File: config.mk
export PLATFORM = ihp-sg13g2
export DESIGN_NAME = sdp_be_march_bist_flat
export DESIGN_NICKNAME = d
export VERILOG_FILES = /design/src/rtl/sdp_be_march_bist_pkg.sv /design/src/rtl/sdp_be_march_bist_if.sv /design/src/rtl/sdp_be_lane_cmp.sv /design/src/rtl/sdp_be_march_bist.sv /design/src/flat_wrapper.sv
export SDC_FILE = /design/constraint.sdc
export NUM_CORES = 1
export LEC_CHECK = 0
export BUFFER_PORTS_ARGS = -buffer_cell sg13g2_buf_1
export CAP_MARGIN = 20
export CORE_MARGIN = 25
export CORE_UTILIZATION = 48
export CTS_CLUSTER_DIAMETER = 40
export DETAILED_ROUTE_END_ITERATION = 6
export GPL_TIMING_DRIVEN = 0
export HOLD_SLACK_MARGIN = 0.05
export PLACE_DENSITY = 0.81
export SLEW_MARGIN = 25
export SYNTH_ARGS = -nofsm -noshare
export SYNTH_HDL_FRONTEND = slang
export SYNTH_SLANG_ARGS = --single-unit
File: constraint.sdc
create_clock -name clk -period 4 [get_ports clk]
set_clock_uncertainty 0.05 [all_clocks]
set_input_delay 1.2 -clock clk [delete_from_list [all_inputs] [get_ports clk]]
set_output_delay 1.2 -clock clk [all_outputs]
set_load 0.1 [all_outputs]
File: src/rtl/sdp_be_march_bist_pkg.sv
// Shared types and pattern helpers for the SDP byte-enable March C- BIST.
// Phase codes double as the fail_phase encoding reported to software.
package sdp_be_bist_pkg;

  typedef enum logic [2:0] {
    PH_W0_UP   = 3'd0,
    PH_R0W1_UP = 3'd1,
    PH_R1W0_UP = 3'd2,
    PH_R0W1_DN = 3'd3,
    PH_R1W0_DN = 3'd4,
    PH_R0_UP   = 3'd5,
    PH_BE_UP   = 3'd6
  } phase_e;

  typedef enum logic [1:0] {
    ST_IDLE = 2'd0,
    ST_RUN  = 2'd1,
    ST_DONE = 2'd2
  } state_e;

  localparam int MAX_LANES = 32;
  localparam int MAX_DBITS = 256;

  function automatic logic [MAX_LANES-1:0] even_lane_mask();
    logic [MAX_LANES-1:0] m;
    m = '0;
    for (int i = 0; i < MAX_LANES; i += 2) m[i] = 1'b1;
    return m;
  endfunction

  function automatic logic [MAX_DBITS-1:0] pat_word(input logic one);
    return one ? {MAX_DBITS{1'b1}} : {MAX_DBITS{1'b0}};
  endfunction

  // Expands a lane mask into a data word with every bit of a selected lane set.
  function automatic logic [MAX_DBITS-1:0] lanes_to_word(input logic [MAX_LANES-1:0] lanes,
                                                         input int bw);
    logic [MAX_DBITS-1:0] w;
    w = '0;
    for (int i = 0; i < MAX_DBITS; i++) begin
      if (((i / bw) < MAX_LANES) && lanes[i / bw]) w[i] = 1'b1;
    end
    return w;
  endfunction

endpackage

File: src/rtl/sdp_be_march_bist_if.sv
// RAM-side bus between the BIST initiator (master) and one SDP_be RAM (slave).
interface sdp_be_march_bist_if #(
  parameter int ABITS     = 4,
  parameter int NBYTES    = 2,
  parameter int BYTEWIDTH = 8
);
  localparam int DBITS = NBYTES * BYTEWIDTH;

  // No handshake: ram_we qualifies a write in the cycle it is high; reads are
  // unconditional and ram_rd reflects ram_ra from the previous cycle.
  logic              ram_we;
  logic [NBYTES-1:0] ram_be;
  logic [ABITS-1:0]  ram_wa;
  logic [DBITS-1:0]  ram_wd;
  logic [ABITS-1:0]  ram_ra;
  logic [DBITS-1:0]  ram_rd;

  modport master (output ram_we, ram_be, ram_wa, ram_wd, ram_ra, input ram_rd);
  modport slave  (input ram_we, ram_be, ram_wa, ram_wd, ram_ra, output ram_rd);

endinterface

File: src/rtl/sdp_be_lane_cmp.sv
// Combinational per-lane compare of read data against the expected word.
module sdp_be_lane_cmp #(
  parameter int NBYTES    = 2,
  parameter int BYTEWIDTH = 8
) (
  input  logic [NBYTES*BYTEWIDTH-1:0] rd,
  input  logic [NBYTES*BYTEWIDTH-1:0] exp_word,
  output logic [NBYTES-1:0]           mism
);

  always_comb begin
    mism = '0;
    for (int i = 0; i < NBYTES; i++) begin
      mism[i] = (rd[i*BYTEWIDTH +: BYTEWIDTH] != exp_word[i*BYTEWIDTH +: BYTEWIDTH]);
    end
  end

endmodule

File: src/rtl/sdp_be_march_bist.sv
// March C- plus byte-enable masking BIST for one SDP_be RAM.
// Reads are tagged into a one-deep pending-compare stage checked when ram_rd returns.
module sdp_be_march_bist
  import sdp_be_bist_pkg::*;
#(
  parameter int ABITS     = 4,
  parameter int NBYTES    = 2,
  parameter int BYTEWIDTH = 8,
  parameter int CNTBITS   = 16
) (
  input  logic                clk,
  input  logic                rst,
  input  logic                start,
  output logic                busy,
  output logic                done,
  output logic                pass,
  output logic [ABITS-1:0]    fail_addr,
  output logic [NBYTES-1:0]   fail_lanes,
  output phase_e              fail_phase,
  output logic [CNTBITS-1:0]  err_count,
  output state_e              dbg_state,
  output phase_e              dbg_phase,
  sdp_be_march_bist_if.master ram
);

  localparam int DBITS = NBYTES * BYTEWIDTH;
  localparam logic [ABITS-1:0]     ADDR_LAST = '1;
  localparam logic [CNTBITS-1:0]   ERR_MAX   = '1;
  localparam logic [NBYTES-1:0]    BE_ALL    = '1;
  localparam logic [MAX_DBITS-1:0] ONES_FULL = pat_word(1'b1);
  localparam logic [MAX_DBITS-1:0] ZERO_FULL = pat_word(1'b0);
  localparam logic [MAX_LANES-1:0] EVEN_FULL = even_lane_mask();
  localparam logic [MAX_DBITS-1:0] ODD_FULL  = lanes_to_word(~EVEN_FULL, BYTEWIDTH);
  localparam logic [DBITS-1:0]     WORD_1    = ONES_FULL[DBITS-1:0];
  localparam logic [DBITS-1:0]     WORD_0    = ZERO_FULL[DBITS-1:0];
  localparam logic [DBITS-1:0]     WORD_BE   = ODD_FULL[DBITS-1:0];
  localparam logic [NBYTES-1:0]    BE_EVEN   = EVEN_FULL[NBYTES-1:0];

  state_e              state_q, state_d;
  phase_e              phase_q, phase_d, pphase_q, pphase_d, fphase_q, fphase_d;
  logic [ABITS-1:0]    addr_q, addr_d, paddr_q, paddr_d, faddr_q, faddr_d;
  logic [ABITS-1:0]    wa_q, ra_q, wa_c, ra_c;
  logic [1:0]          step_q, step_d;
  logic                pend_q, pend_d, pass_q, pass_d;
  logic [DBITS-1:0]    pexp_q, pexp_d, wd_c;
  logic [NBYTES-1:0]   flanes_q, flanes_d, be_c, mism;
  logic [CNTBITS-1:0]  err_q, err_d;
  logic                we_c, rw_exp1, rw_down, rw_last;

  sdp_be_lane_cmp #(.NBYTES(NBYTES), .BYTEWIDTH(BYTEWIDTH)) u_lane_cmp (
    .rd       (ram.ram_rd),
    .exp_word (pexp_q),
    .mism     (mism)
  );

  always_comb begin
    state_d  = state_q;
    phase_d  = phase_q;
    addr_d   = addr_q;
    step_d   = step_q;
    pend_d   = 1'b0;
    pexp_d   = pexp_q;
    paddr_d  = paddr_q;
    pphase_d = pphase_q;
    err_d    = err_q;
    faddr_d  = faddr_q;
    flanes_d = flanes_q;
    fphase_d = fphase_q;
    pass_d   = pass_q;
    we_c     = 1'b0;
    be_c     = '0;
    wd_c     = '0;
    wa_c     = wa_q;
    ra_c     = ra_q;
    rw_exp1  = (phase_q == PH_R1W0_UP) || (phase_q == PH_R1W0_DN);
    rw_down  = (phase_q == PH_R0W1_DN) || (phase_q == PH_R1W0_DN);
    rw_last  = rw_down ? (addr_q == '0) : (addr_q == ADDR_LAST);

    // Compare stage: only the first mismatch is located, later ones just count.
    if (pend_q && (mism != '0)) begin
      if (err_q == '0) begin
        faddr_d  = paddr_q;
        flanes_d = mism;
        fphase_d = pphase_q;
      end
      if (err_q != ERR_MAX) err_d = err_q + CNTBITS'(1);
    end

    case (state_q)
      ST_IDLE, ST_DONE: begin
        if (start) begin
          state_d  = ST_RUN;
          phase_d  = PH_W0_UP;
          addr_d   = '0;
          step_d   = 2'd0;
          err_d    = '0;
          faddr_d  = '0;
          flanes_d = '0;
          fphase_d = PH_W0_UP;
          pass_d   = 1'b0;
        end
      end
      ST_RUN: begin
        case (phase_q)
          PH_W0_UP: begin
            we_c = 1'b1;
            be_c = BE_ALL;
            wa_c = addr_q;
            wd_c = WORD_0;
            if (addr_q == ADDR_LAST) begin
              phase_d = PH_R0W1_UP;
              addr_d  = '0;
            end else begin
              addr_d = addr_q + ABITS'(1);
            end
          end
          PH_R0W1_UP, PH_R1W0_UP, PH_R0W1_DN, PH_R1W0_DN: begin
            if (step_q == 2'd0) begin
              ra_c     = addr_q;
              pend_d   = 1'b1;
              pexp_d   = rw_exp1 ? WORD_1 : WORD_0;
              paddr_d  = addr_q;
              pphase_d = phase_q;
              step_d   = 2'd1;
            end else begin
              we_c   = 1'b1;
              be_c   = BE_ALL;
              wa_c   = addr_q;
              wd_c   = rw_exp1 ? WORD_0 : WORD_1;
              step_d = 2'd0;
              if (rw_last) begin
                case (phase_q)
                  PH_R0W1_UP: begin phase_d = PH_R1W0_UP; addr_d = '0;        end
                  PH_R1W0_UP: begin phase_d = PH_R0W1_DN; addr_d = ADDR_LAST; end
                  PH_R0W1_DN: begin phase_d = PH_R1W0_DN; addr_d = ADDR_LAST; end
                  default:    begin phase_d = PH_R0_UP;   addr_d = '0;        end
                endcase
              end else begin
                addr_d = rw_down ? (addr_q - ABITS'(1)) : (addr_q + ABITS'(1));
              end
            end
          end
          PH_R0_UP: begin
            // step 1 is the drain cycle for the last pipelined compare
            if (step_q == 2'd0) begin
              ra_c     = addr_q;
              pend_d   = 1'b1;
              pexp_d   = WORD_0;
              paddr_d  = addr_q;
              pphase_d = phase_q;
              if (addr_q == ADDR_LAST) step_d = 2'd1;
              else                     addr_d = addr_q + ABITS'(1);
            end else begin
              phase_d = PH_BE_UP;
              addr_d  = '0;
              step_d  = 2'd0;
            end
          end
          PH_BE_UP: begin
            case (step_q)
              2'd0: begin
                we_c   = 1'b1;
                be_c   = BE_ALL;
                wa_c   = addr_q;
                wd_c   = WORD_1;
                step_d = 2'd1;
              end
              2'd1: begin
                we_c   = 1'b1;
                be_c   = BE_EVEN;
                wa_c   = addr_q;
                wd_c   = WORD_0;
                step_d = 2'd2;
              end
              2'd2: begin
                ra_c     = addr_q;
                pend_d   = 1'b1;
                pexp_d   = WORD_BE;
                paddr_d  = addr_q;
                pphase_d = phase_q;
                step_d   = 2'd3;
              end
              default: begin
                step_d = 2'd0;
                if (addr_q == ADDR_LAST) begin
                  state_d = ST_DONE;
                  pass_d  = (err_d == '0);
                end else begin
                  addr_d = addr_q + ABITS'(1);
                end
              end
            endcase
          end
          default: state_d = ST_IDLE;
        endcase
      end
      default: state_d = ST_IDLE;
    endcase
  end

  always_ff @(posedge clk or posedge rst) begin
    if (rst) begin
      state_q  <= ST_IDLE;
      phase_q  <= PH_W0_UP;
      addr_q   <= '0;
      step_q   <= 2'd0;
      pend_q   <= 1'b0;
      pexp_q   <= '0;
      paddr_q  <= '0;
      pphase_q <= PH_W0_UP;
      err_q    <= '0;
      faddr_q  <= '0;
      flanes_q <= '0;
      fphase_q <= PH_W0_UP;
      pass_q   <= 1'b0;
      wa_q     <= '0;
      ra_q     <= '0;
    end else begin
      state_q  <= state_d;
      phase_q  <= phase_d;
      addr_q   <= addr_d;
      step_q   <= step_d;
      pend_q   <= pend_d;
      pexp_q   <= pexp_d;
      paddr_q  <= paddr_d;
      pphase_q <= pphase_d;
      err_q    <= err_d;
      faddr_q  <= faddr_d;
      flanes_q <= flanes_d;
      fphase_q <= fphase_d;
      pass_q   <= pass_d;
      wa_q     <= wa_c;
      ra_q     <= ra_c;
    end
  end

  assign busy       = (state_q == ST_RUN);
  assign done       = (state_q == ST_DONE);
  assign pass       = pass_q;
  assign fail_addr  = faddr_q;
  assign fail_lanes = flanes_q;
  assign fail_phase = fphase_q;
  assign err_count  = err_q;
  assign dbg_state  = state_q;
  assign dbg_phase  = phase_q;

  assign ram.ram_we = we_c;
  assign ram.ram_be = be_c;
  assign ram.ram_wa = wa_c;
  assign ram.ram_wd = wd_c;
  assign ram.ram_ra = ra_c;

endmodule
File: src/flat_wrapper.sv
// flat-port wrapper written by rule: the top's interface ports become plain ports
module sdp_be_march_bist_flat import sdp_be_bist_pkg::*;
#(
  parameter int ABITS     = 4,
  parameter int NBYTES    = 2,
  parameter int BYTEWIDTH = 8,
  parameter int CNTBITS   = 16
)
  (clk, rst, start, busy, done, pass, fail_addr, fail_lanes, fail_phase, err_count, dbg_state, dbg_phase, ram_ram_we, ram_ram_be, ram_ram_wa, ram_ram_wd, ram_ram_ra, ram_ram_rd);
  sdp_be_march_bist_if #(.ABITS(ABITS), .NBYTES(NBYTES), .BYTEWIDTH(BYTEWIDTH)) ram_i ();
  input  logic clk;
  input  logic rst;
  input  logic start;
  output logic busy;
  output logic done;
  output logic pass;
  output logic [ABITS-1:0] fail_addr;
  output logic [NBYTES-1:0] fail_lanes;
  output phase_e fail_phase;
  output logic [CNTBITS-1:0] err_count;
  output state_e dbg_state;
  output phase_e dbg_phase;
  output wire logic [$bits(ram_i.ram_we)-1:0] ram_ram_we;
  output wire logic [$bits(ram_i.ram_be)-1:0] ram_ram_be;
  output wire logic [$bits(ram_i.ram_wa)-1:0] ram_ram_wa;
  output wire logic [$bits(ram_i.ram_wd)-1:0] ram_ram_wd;
  output wire logic [$bits(ram_i.ram_ra)-1:0] ram_ram_ra;
  input wire logic [$bits(ram_i.ram_rd)-1:0] ram_ram_rd;
  assign ram_ram_we = ram_i.ram_we;
  assign ram_ram_be = ram_i.ram_be;
  assign ram_ram_wa = ram_i.ram_wa;
  assign ram_ram_wd = ram_i.ram_wd;
  assign ram_ram_ra = ram_i.ram_ra;
  assign ram_i.ram_rd = ram_ram_rd;
  sdp_be_march_bist #(.ABITS(ABITS), .NBYTES(NBYTES), .BYTEWIDTH(BYTEWIDTH), .CNTBITS(CNTBITS)) u_core (.clk(clk), .rst(rst), .start(start), .busy(busy), .done(done), .pass(pass), .fail_addr(fail_addr), .fail_lanes(fail_lanes), .fail_phase(fail_phase), .err_count(err_count), .dbg_state(dbg_state), .dbg_phase(dbg_phase), .ram(ram_i));
endmodule
==> reports/qor.txt, run 1 <==
Vias per cell - 6.61
CTS Hold Bufs - 0
Sequential area share after synthesis - 0.429
Global-route wire length before repair - 23.3 mm
Leakage power - 0.359 uW
Hold/Removal Path Class - reg -> reg
# rows - 29
Worst Setup Start Kind - flop
GR Util Metal3 - 0.112
Well Taps - 0
Vias in the first global route - 3418
Max Cap Viol - 0
Synth cell count leaders - dfrbpq_1 (55), o21ai_1 (44), a21oi_1 (31), nand2_1 (25)
Arrival time worst endpoint - 2090 ps
All-Layer GR Usage - 0.0763
DRC - 0
CTS buffer count - 9
Post-Synthesis Cells - 409
Initial DRC count - 288
Achievable Freq - 0.299 GHz
Wirelength, routed - 15.2 mm
Die ar. - 27000 um^2
I/O Pins - 79
Least-Margin Pin Slew - 441 ps
Number of I/O port buffers - 78
Cell with the most instances after synthesis - dfrbpq_1
N_diodes - 0
Worst-skew pair later-pin latency - 230 ps
Metal2 global-route usage - 0.199
CTS sink cnt - 55
Slew HR - 0.824
Area after DPL - 7100 um^2
Die height - 164 um
Max Slew Vio Count - 0
Syn nets - 428
Starting Density - 0.503
Total congestion overflow - 0
CTS tree - built
Endpoints failing setup - 0
PostCTS Resize Cnt - 0
Reg-to-reg critical path startpoint - u_core.pexp_q[7]
Post-CTS Setup Repair Bufs - 0
Antenna-violating nets left - 0
Worst vdd ir - 0.00534 V
Final instance area - 7250 um^2
Top FF cell, synth - dfrbpq_1
Max-fanout violation count - 0
GRT busiest layer - Metal2
Metal4 GRT Util - 0.00458
Drt pass-1 iters - 5
Root buf cell - buf_4
Crit. Startpoint - u_core.step_q[0]
Routability Congestion - 0.572
Share of the synthesized area in the top cell type - 0.429
Crit end category - output port
Post-synth cell types - 35
Maximum clock path buffer count - 2
WL/cell - 28.4 um
Final Critical Period - 3340 ps
Final Hold Viols - 0
Flop and latch count out of synthesis - 55
DPL Wire Length - 12.1 mm
Initial antenna violation count - 0
Synth warn - 1
Post-Syn Area - 6280 um^2
Data required time of the worst path - 2750 ps
Clock-pin slew on the worst setup and hold paths - 50 ps
Area of the multi-input gates - 2990 um^2
Core footprint - 12500 um^2
Largest net degree at the start of global routing - 17
Setup TNS - 0 ps
Synth top area cells - dfrbpq_1 (43%), o21ai_1 (6.4%), mux2_1 (4.6%)
Horiz. Die Dim - 164 um
Largest area contributor in the netlist - dfrbpq_1
Register area - 2690 um^2
PwrDens - 351 nW/um^2
DR vias - 3530
Synthesis-to-finish area growth - 15.5%
Crit share post-route - 0.835
Worst Setup Path Type - reg -> out
Crit path max fanout - 8
Nets - 554
Worst hold start - u_core.pphase_q[0]
Fraction of layout cells with a size suffix above 1 - 0.0674
H-Tree Depth - 3
Unrepaired setup endpoints after global routing - no
Fillers - 707
Syn avg cell area - 15.3 um^2
Outcome - completed
cell type report:
class                      instances  area share
clock inverter                     1    0.000751
inverter                          24      0.0183
multi-input combinational        286       0.412
clock buffer                       9      0.0180
timing repair buffer             115       0.115
buffer                            44      0.0638
sequential                        55       0.372
path summary, 6_finish.rpt:
check / cells after the start / endpoint / slack [ps]
worst min-delay path: 2 / u_core.pphase_q[0] / 240
worst max-delay path: 11 / ram_ram_wd[11] / 660
worst min register to register: 2 / u_core.pphase_q[0] / 240
max in group asynchronous: 5 / u_core.addr_q[2] / 2000
worst max register to register: 9 / u_core.err_count[7] / 2230
min in group asynchronous: 3 / u_core.err_count[9] / 1300
registers in the layout, indices dropped and copies added (netlist names):
signal / flops
u_core.step_q: 2
u_core.pexp_q: 2
u_core.fail_lanes: 2
u_core.err_count: 16
u_core.fail_addr: 4
u_core.wa_q: 4
u_core.pend_q: 1
u_core.pass: 1
u_core.pphase_q: 3
u_core.paddr_q: 4
u_core.fail_phase: 3
u_core.dbg_phase: 3
u_core.dbg_state: 2
u_core.ra_q: 4
u_core.addr_q: 4
critical path: stages, from the launching register on:
cell	delay (ps)
dfrbpq_1	180
buf_4	70
buf_1	130
nor2_1	110
buf_4	120
buf_1	180
mux2_1	210
nor2_1	90
buf_1	150
buf_1	160
buf_1	100
buf_1	360
power by group:
group | switching (uW) | internal [uW]
sequential | 69.3 | 972
clock | 115 | 83.9
combinational | 971 | 334
total | 1160 | 1390
through the flow:
step | std cells | worst slack (ps) | util | power [uW] | hold slack [ps]
after floorplan | 409 | 392 | - | 2090 | 213
after global placement | 487 | 1190 | 0.549 | 2300 | 225
after detailed placement | 522 | 938 | 0.569 | 2350 | 229
after CTS | 532 | 664 | 0.580 | 2550 | 242
after global routing | 534 | 485 | 0.581 | 2670 | 252
final | 534 | 659 | 0.581 | 2550 | 236
layer usage:
metal	routed length, um	vias up
Metal5	54	-
Metal4	1040	7
Metal3	6290	174
Metal2	7790	1615
Metal1	-	1734
layout by cell type, fill, tap and decap left out, types with 3 or more instances in the layout:
master	n
a21o_1	4
a21oi_1	31
a221oi_1	14
a22oi_1	4
and2_1	17
and3_1	8
and4_1	5
buf_1	138
buf_2	10
buf_4	15
buf_8	5
dfrbpq_1	55
inv_1	24
mux2_1	16
nand2_1	25
nand2b_1	12
nand3_1	17
nand3b_1	15
nand4_1	10
nor2_1	13
nor2b_1	9
nor3_1	13
nor4_1	9
o21ai_1	44
or2_1	6
or3_1	3
or4_1	4
logic make-up (layout without fill, tap and decap cells):
family          Yosys count  after routing  synth area share
compound gates           97             97             0.156
mux                      16             16            0.0463
buf+inv                  68            193            0.0948
xor+xnor                  2              2           0.00463
simple gates            171            171             0.269
flops                    55             55             0.429
(Power assumes the default switching activity.)
==> inputs of run 2 (changes only) <==
- PLACE_DENSITY: 0.81 -> 0.84
- clock period: 4 -> 3 ns (I/O delays scaled with it)
==> run 2 against run 1 <==
Flip-flop and latch count did not move. Count of clock-buffer cells in the layout unchanged. Power is 35% higher. Cell area up 1.0%. Non-clock buffer count unchanged. Worst hold slack improved by 15 ps. Die area did not move. Sequential power rose by 34%. Via count decreased by 1.8%. Routed wire length is 4.9% lower. Combinational power is 37% higher. Critical path depth fell by 2. Critical path type unchanged.
==> reports/qor.txt, run 2 (synthesis gave the netlist of run 1 again) <==
CP delay by family, top - buffers and inverters (unchanged)
Number of I/O port buffers - 78 (unchanged)
Nets - 554 (unchanged)
Initial antenna violation count - 0 (unchanged)
Vias per cell - 6.49 (was 6.61)
Core footprint - 12500 um^2 (unchanged)
Global-route wire length before repair - 22.5 mm (was 23.3 mm)
Max reg flops - 16 (unchanged)
DRC - 0 (unchanged)
Antenna-violating nets left - 0 (unchanged)
Area after DPL - 7100 um^2 (about the same)
Routability Congestion - 0.558 (was 0.572)
Post-route insts no fill - 534 (unchanged)
Critical path, cell by cell - buf_2 > buf_1 > nand2_1 > nand2b_1 > mux2_1 > nor2_2 > buf_1 > buf_1 > buf_1 (was buf_4 > buf_1 > nor2_1 > buf_4 > buf_1 > mux2_1 > nor2_1 > buf_1 > buf_1 > buf_1 > buf_1)
Worst Setup Path Type - reg -> out (unchanged)
Arrival time worst endpoint - 1880 ps (was 2090 ps)
CTS tree - built (unchanged)
Dpl cells - 522 (unchanged)
Crit path max fanout - 8 (unchanged)
Most frequent CP cell - buf_1 (unchanged)
Total congestion overflow - 0 (unchanged)
I/O Pins - 79 (unchanged)
N_diodes - 0 (unchanged)
Outcome - completed (unchanged)
WL/cell - 27.0 um (was 28.4 um)
Starting Density - 0.503 (unchanged)
Max Cap Viol - 0 (unchanged)
Well Taps - 0 (unchanged)
Horiz. Die Dim - 164 um (unchanged)
Initial DRC count - 359 (was 288)
Worst vdd ir - 0.0131 V (was 0.00534 V)
Hold/Removal Path Class - reg -> reg (unchanged)
WP buf/inv - 5 (was 8)
Crit end category - output port (unchanged)
Die ar. - 27000 um^2 (unchanged)
Endpoints failing setup - 0 (unchanged)
Maximum clock path buffer count - 2 (unchanged)
Worst Setup Start Kind - flop (unchanged)
Cell at the slowest stage of the critical path - buf_1 (unchanged)
Final Critical Period - 2830 ps
Die height - 164 um (unchanged)
DR vias - 3467 (was 3530)
Pre-CTS WS - 356 ps (was 938 ps)
Critical R2R Capture - u_core.fail_phase[1] (was u_core.err_count[7])
Final setup margin - 172 ps (was 659 ps)
Leading cell type in the layout, fill and taps excluded - buf_1 (unchanged)
Crit share post-route - 0.943
Final instance area - 7320 um^2 (was 7250 um^2)
Worst hold start - u_core.pphase_q[0] (unchanged)
Synthesis-to-finish area growth - 16.7% (was 15.5%)
Most frequent cells in the layout - buf_1 (120), dfrbpq_1 (55), o21ai_1 (44) (was buf_1 (138), dfrbpq_1 (55), o21ai_1 (44))
CTS Hold Bufs - 0 (unchanged)
Worst hold stages - 2 (unchanged)
H-Tree Depth - 3 (unchanged)
Vias in the first global route - 3363 (was 3418)
CTS sink cnt - 55 (unchanged)
All-Layer GR Usage - 0.0728 (was 0.0763)
Worst-skew pair later-pin latency - 240 ps (was 230 ps)
Max Slew Vio Count - 0 (unchanged)
Least-Margin Pin Slew - 441 ps (about the same)
Power, Total - 3430 uW (was 2550 uW)
Clock-pin slew on the worst setup and hold paths - 50 ps (about the same)
Worst reg2reg path depth - 9 (unchanged)
CTS buffer count - 9 (unchanged)
DPL Wire Length - 11.7 mm (was 12.1 mm)
Leakage power - 0.359 uW (about the same)
Worst hold slack - 251 ps (was 236 ps)
Wirelength, routed - 14.4 mm (was 15.2 mm)
Hold Path Sink - u_core.pphase_q[0] (unchanged)
Largest net degree at the start of global routing - 17 (unchanged)
Data required time of the worst path - 2050 ps (was 2750 ps)
Post-CTS Setup Repair Bufs - 0 (unchanged)
Reg-to-reg critical path startpoint - u_core.pexp_q[7] (unchanged)
# rows - 29 (unchanged)
Fraction of layout cells with a size suffix above 1 - 0.103 (was 0.0674)
Max-fanout violation count - 0 (unchanged)
PostCTS Resize Cnt - 0 (unchanged)
FF-to-FF setup slack - 1300 ps (was 2230 ps)
Root buf cell - buf_4 (unchanged)
Slew HR - 0.824 (about the same)
Achievable Freq - 0.354 GHz
Max incr delay on CP - 350 ps (was 360 ps)
Final Hold Viols - 0 (unchanged)
PwrDens - 469 nW/um^2 (was 351 nW/um^2)
Drt pass-1 iters - 5 (unchanged)
run 2: changes by cell type in the layout (fill, tap and decap cells not counted):
| cell | before | now |
|---|---|---|
| nor2_2 | 1 | 2 |
| buf_1 | 138 | 120 |
| nor2_1 | 13 | 12 |
| buf_4 | 15 | 22 |
| buf_2 | 10 | 21 |
run 2: per-stage QoR:
step,setup TNS [ps],utilization
after floorplan,0,-
after global placement,0,0.549
after detailed placement,0,0.569
after CTS,0,0.580
after global routing,-27.2,0.587
final,0,0.587
run 2: how the worst max path moves through the flow:
stage / startpoint / end / slack [ps] / depth (start not counted)
floorplan: u_core.dbg_state[0] / ram_ram_be[0] / 110 / 7
global placement: rst / u_core.wa_q[0] / 490 / 2
detailed placement: u_core.step_q[1] / ram_ram_ra[1] / 360 / 10
CTS: u_core.step_q[1] / ram_ram_ra[1] / 70 / 10
global route: u_core.dbg_phase[1] / ram_ram_wd[10] / -20 / 10
finish: u_core.dbg_phase[1] / ram_ram_wd[7] / 170 / 9
run 2: power by group:
part | total [uW] | internal (uW) | switching (uW)
combinational | 1780 | 481 | 1290
clock | 268 | 112 | 156
sequential | 1390 | 1300 | 94.9
run 2: routing by layer:
metal	up-vias	routed length (um)	global-route usage
Metal5	-	48	0
Metal4	7	877	0
Metal2	1542	7570	0.195
Metal1	1742	-	-
Metal3	176	5930	0.106
run 2: area by class of cell:
class                           count  area [um^2]
Buffer                             44          463
Inverter                           24          132
Clock buffer                        9          131
Fill cell                         677         5150
Clock inverter                      1         5.44
Multi-Input combinational cell    286         2990
Timing Repair Buffer              115          905
Sequential cell                    55         2690
run 2: worst register-to-register path, delay by kind of cell (launching register included):
family / cells / stage delay (ps)
buffers and inverters: 4 / 670
AND/OR/NAND/NOR: 2 / 310
AO/OA/AOI/OAI: 3 / 330
flip-flops: 1 / 210
==> inputs of run 3 (changes only) <==
- ABC_AREA: default -> 1
- SYNTH_HIERARCHICAL: default -> 1
==> run 3 against run 2 <==
Sequential share of layout area grew 1.2 points. Combinational power grew 7%. Final cell count grew 8.8%. Largest cell class unchanged.
==> reports/qor.txt, run 3 <==
Outcome - completed (unchanged)
Critical R2R Capture - u_core/pass (was u_core.fail_phase[1])
Global-route wire length before repair - 21.0 mm (was 22.5 mm)
I/O Pins - 79 (unchanged)
Final instance area - 7110 um^2 (was 7320 um^2)
Max incr delay on CP - 380 ps (was 350 ps)
Arrival time worst endpoint - 1860 ps (was 1880 ps)
Data required time of the worst path - 2050 ps (about the same)
Core footprint - 12300 um^2 (was 12500 um^2)
Endpoints failing setup - 0 (unchanged)
CP delay by family, top - buffers and inverters (unchanged)
PwrDens - 500 nW/um^2 (was 469 nW/um^2)
Worst-skew pair later-pin latency - 240 ps (about the same)
Final Critical Period - 2810 ps (was 2830 ps)
CTS Hold Bufs - 0 (unchanged)
Crit path max fanout - 8 (unchanged)
Syn avg cell area - 13.1 um^2 (was 15.3 um^2)
Critical path, cell by cell - nand2_1 > inv_1 > nand2_2 > nor2_2 > nand2b_1 > nand3_1 > buf_2 > buf_1 > nor2_1 > a21oi_1 > buf_1 (was buf_2 > buf_1 > nand2_1 > nand2b_1 > mux2_1 > nor2_2 > buf_1 > buf_1 > buf_1)
Worst reg2reg path depth - 19 (was 9)
Worst hold start - u_core/paddr_q[1] (was u_core.pphase_q[0])
Flop and latch count out of synthesis - 55 (unchanged)
Nets - 597 (was 554)
N_diodes - 0 (unchanged)
Register area - 2700 um^2 (was 2690 um^2)
Post-Syn Area - 6120 um^2 (was 6280 um^2)
Crit share post-route - 0.937 (was 0.943)
Area of the multi-input gates - 2840 um^2 (was 2990 um^2)
Area after DPL - 6910 um^2 (was 7100 um^2)
Syn nets - 485 (was 428)
# rows - 29 (unchanged)
Drt pass-1 iters - 4 (was 5)
Clock-pin slew on the worst setup and hold paths - 50 ps (about the same)
Cell at the slowest stage of the critical path - buf_1 (unchanged)
Vias in the first global route - 3240 (was 3363)
Antenna-violating nets left - 0 (unchanged)
Horiz. Die Dim - 163 um (was 164 um)
Achievable Freq - 0.356 GHz (was 0.354 GHz)
Max Slew Vio Count - 0 (unchanged)
Synth warn - 5 (was 1)
Largest net degree at the start of global routing - 9 (was 17)
Cell with the most instances after synthesis - nand2_1 (was dfrbpq_1)
Worst Setup Path Type - reg -> out (unchanged)
Routability Congestion - 0.577 (was 0.558)
CTS sink cnt - 55 (unchanged)
Max reg flops - 16 (unchanged)
DPL Wire Length - 11.4 mm (was 11.7 mm)
Worst hold slack - 241 ps (was 251 ps)
Crit end category - output port (unchanged)
Slew HR - 0.821 (was 0.824)
Worst Setup Start Kind - flop (unchanged)
Reg-to-reg critical path startpoint - u_core/pexp_q[14] (was u_core.pexp_q[7])
Synth cell count leaders - nand2_1 (119), inv_1 (60), dfrbpq_1 (55), a21oi_1 (45), nor2_1 (37) (was dfrbpq_1 (55), o21ai_1 (44), a21oi_1 (31), nand2_1 (25))
Unrepaired setup endpoints after global routing - no
Fillers - 694 (was 677)
Post-synth cell types - 28 (was 35)
DRC - 0 (unchanged)
Max Cap Viol - 0 (unchanged)
Max-fanout violation count - 0 (unchanged)
Synthesis-to-finish area growth - 16.1% (was 16.7%)
Final Hold Viols - 0 (unchanged)
WL/cell - 23.6 um (was 27.0 um)
Fraction of layout cells with a size suffix above 1 - 0.124 (was 0.103)
Die ar. - 26500 um^2 (was 27000 um^2)
Worst hold stages - 2 (unchanged)
Root buf cell - buf_4 (unchanged)
Total congestion overflow - 0 (unchanged)
Final core occ - 0.577 (was 0.587)
Pre-CTS WS - 239 ps (was 356 ps)
H-Tree Depth - 3 (unchanged)
Wirelength, routed - 13.7 mm (was 14.4 mm)
Vias per cell - 5.69 (was 6.49)
CTS tree - built (unchanged)
Well Taps - 0 (unchanged)
Leakage power - 0.360 uW (was 0.359 uW)
Post-Synthesis Cells - 466 (was 409)
Initial DRC count - 183 (was 359)
Die height - 163 um (was 164 um)
Most frequent cells in the layout - nand2_1 (118), buf_1 (96), inv_1 (61) (was buf_1 (120), dfrbpq_1 (55), o21ai_1 (44))
Largest area contributor in the netlist - dfrbpq_1 (unchanged)
Most frequent CP cell - buf_1 (unchanged)
Least-Margin Pin Slew - 449 ps (was 441 ps)
Sequential area share after synthesis - 0.440 (was 0.429)
Hold/Removal Path Class - reg -> reg (unchanged)
Leading cell type in the layout, fill and taps excluded - nand2_1 (was buf_1)
Worst vdd ir - 0.00835 V (was 0.0131 V)
DR vias - 3305 (was 3467)
Hold Path Sink - u_core/fail_addr[1] (was u_core.pphase_q[0])
Maximum clock path buffer count - 2 (unchanged)
FF-to-FF setup slack - 740 ps (was 1300 ps)
CTS buffer count - 9 (unchanged)
WP buf/inv - 4 (was 5)
Starting Density - 0.497 (was 0.503)
Share of the synthesized area in the top cell type - 0.440 (was 0.429)
Initial antenna violation count - 0 (unchanged)
Number of I/O port buffers - 78 (unchanged)
Synth top area cells - dfrbpq_1 (44%), nand2_1 (14%), a21oi_1 (6.7%) (was dfrbpq_1 (43%), o21ai_1 (6.4%), mux2_1 (4.6%))
Top FF cell, synth - dfrbpq_1 (unchanged)
Setup TNS - 0 ps (unchanged)
All-Layer GR Usage - 0.0701 (was 0.0728)
Final setup margin - 188 ps (was 172 ps)
-- run 3: cell count changes after synthesis, sizes merged, moves of 15 or more --
cell / previous run / this run
nor2: 14 / 42
buf: 44 / 24
a21oi: 31 / 48
mux2: 16 / 1
inv: 24 / 66
nand2: 26 / 125
and2: 17 / 1
xnor2: 1 / 19
nand3b: 15 / 0
-- run 3: power breakdown --
group	switching (uW)	internal (uW)
registers	87.7	1270
clock network	162	127
logic	1500	409
-- run 3: per-stage QoR --
| step | instances | total power (uW) |
|---|---|---|
| after detailed placement | 567 | 3270 |
| after global routing | 581 | 3740 |
| final | 581 | 3550 |
| after global placement | 544 | 3200 |
| after floorplan | 466 | 2910 |
| after CTS | 581 | 3560 |
-- run 3: worst max path at each step --
stage | start | to | slack, ps | depth (start not counted)
3_5_place_dp | ram_ram_rd[7] | u_core/pass | 240 | 19
3_3_place_gp | u_core/dbg_phase[1] | ram_ram_wd[11] | 430 | 8
5_1_grt | u_core/dbg_phase[1] | ram_ram_wa[2] | 5 | 11
2_1_floorplan | u_core/dbg_state[0] | ram_ram_wd[10] | -200 | 5
6_report | u_core/dbg_phase[1] | ram_ram_wa[2] | 190 | 11
4_1_cts | u_core/dbg_phase[1] | ram_ram_wd[5] | 20 | 10
-- run 3: area by class of cell --
type	instances	area share
clock buffers	13	0.0225
plain buffers	24	0.0373
repair buffers	101	0.106
flip-flops and latches	55	0.380
clock inverters	1	0.000766
multi-input cells	321	0.399
inverters	66	0.0541
-- run 3: routing by layer --
metal / vias to the layer above / share of wire / wire (um) / global-route usage
Metal5: - / 0 / 0 / 0
Metal4: 0 / 0.037 / 510 / 0.00154
Metal3: 107 / 0.40 / 5450 / 0.0992
Metal2: 1462 / 0.56 / 7720 / 0.190
Metal1: 1736 / - / - / -
-- run 3: logic make-up after synthesis --
family / Yosys count / share of synthesized area
AND/OR/NAND/NOR: 220 / 0.291
buffers and inverters: 90 / 0.0975
AO/OA/AOI/OAI: 81 / 0.123
flip-flops: 55 / 0.440
XOR/XNOR: 19 / 0.0451
multiplexers: 1 / 0.00296
-- run 3: timing repair --
action	4_1_cts	5_1_grt
endpoints found under the hold margin	0	0
gates resized for setup	0	14
setup buffers	0	0
endpoints found under the setup margin	0	20
-- run 3: tightest hold or removal path, delay by kind of cell, from the launching register on --
| family | cells | cell delay, ps |
|---|---|---|
| compound gates | 1 | 50 |
| flops | 1 | 190 |
| buf+inv | 1 | 30 |
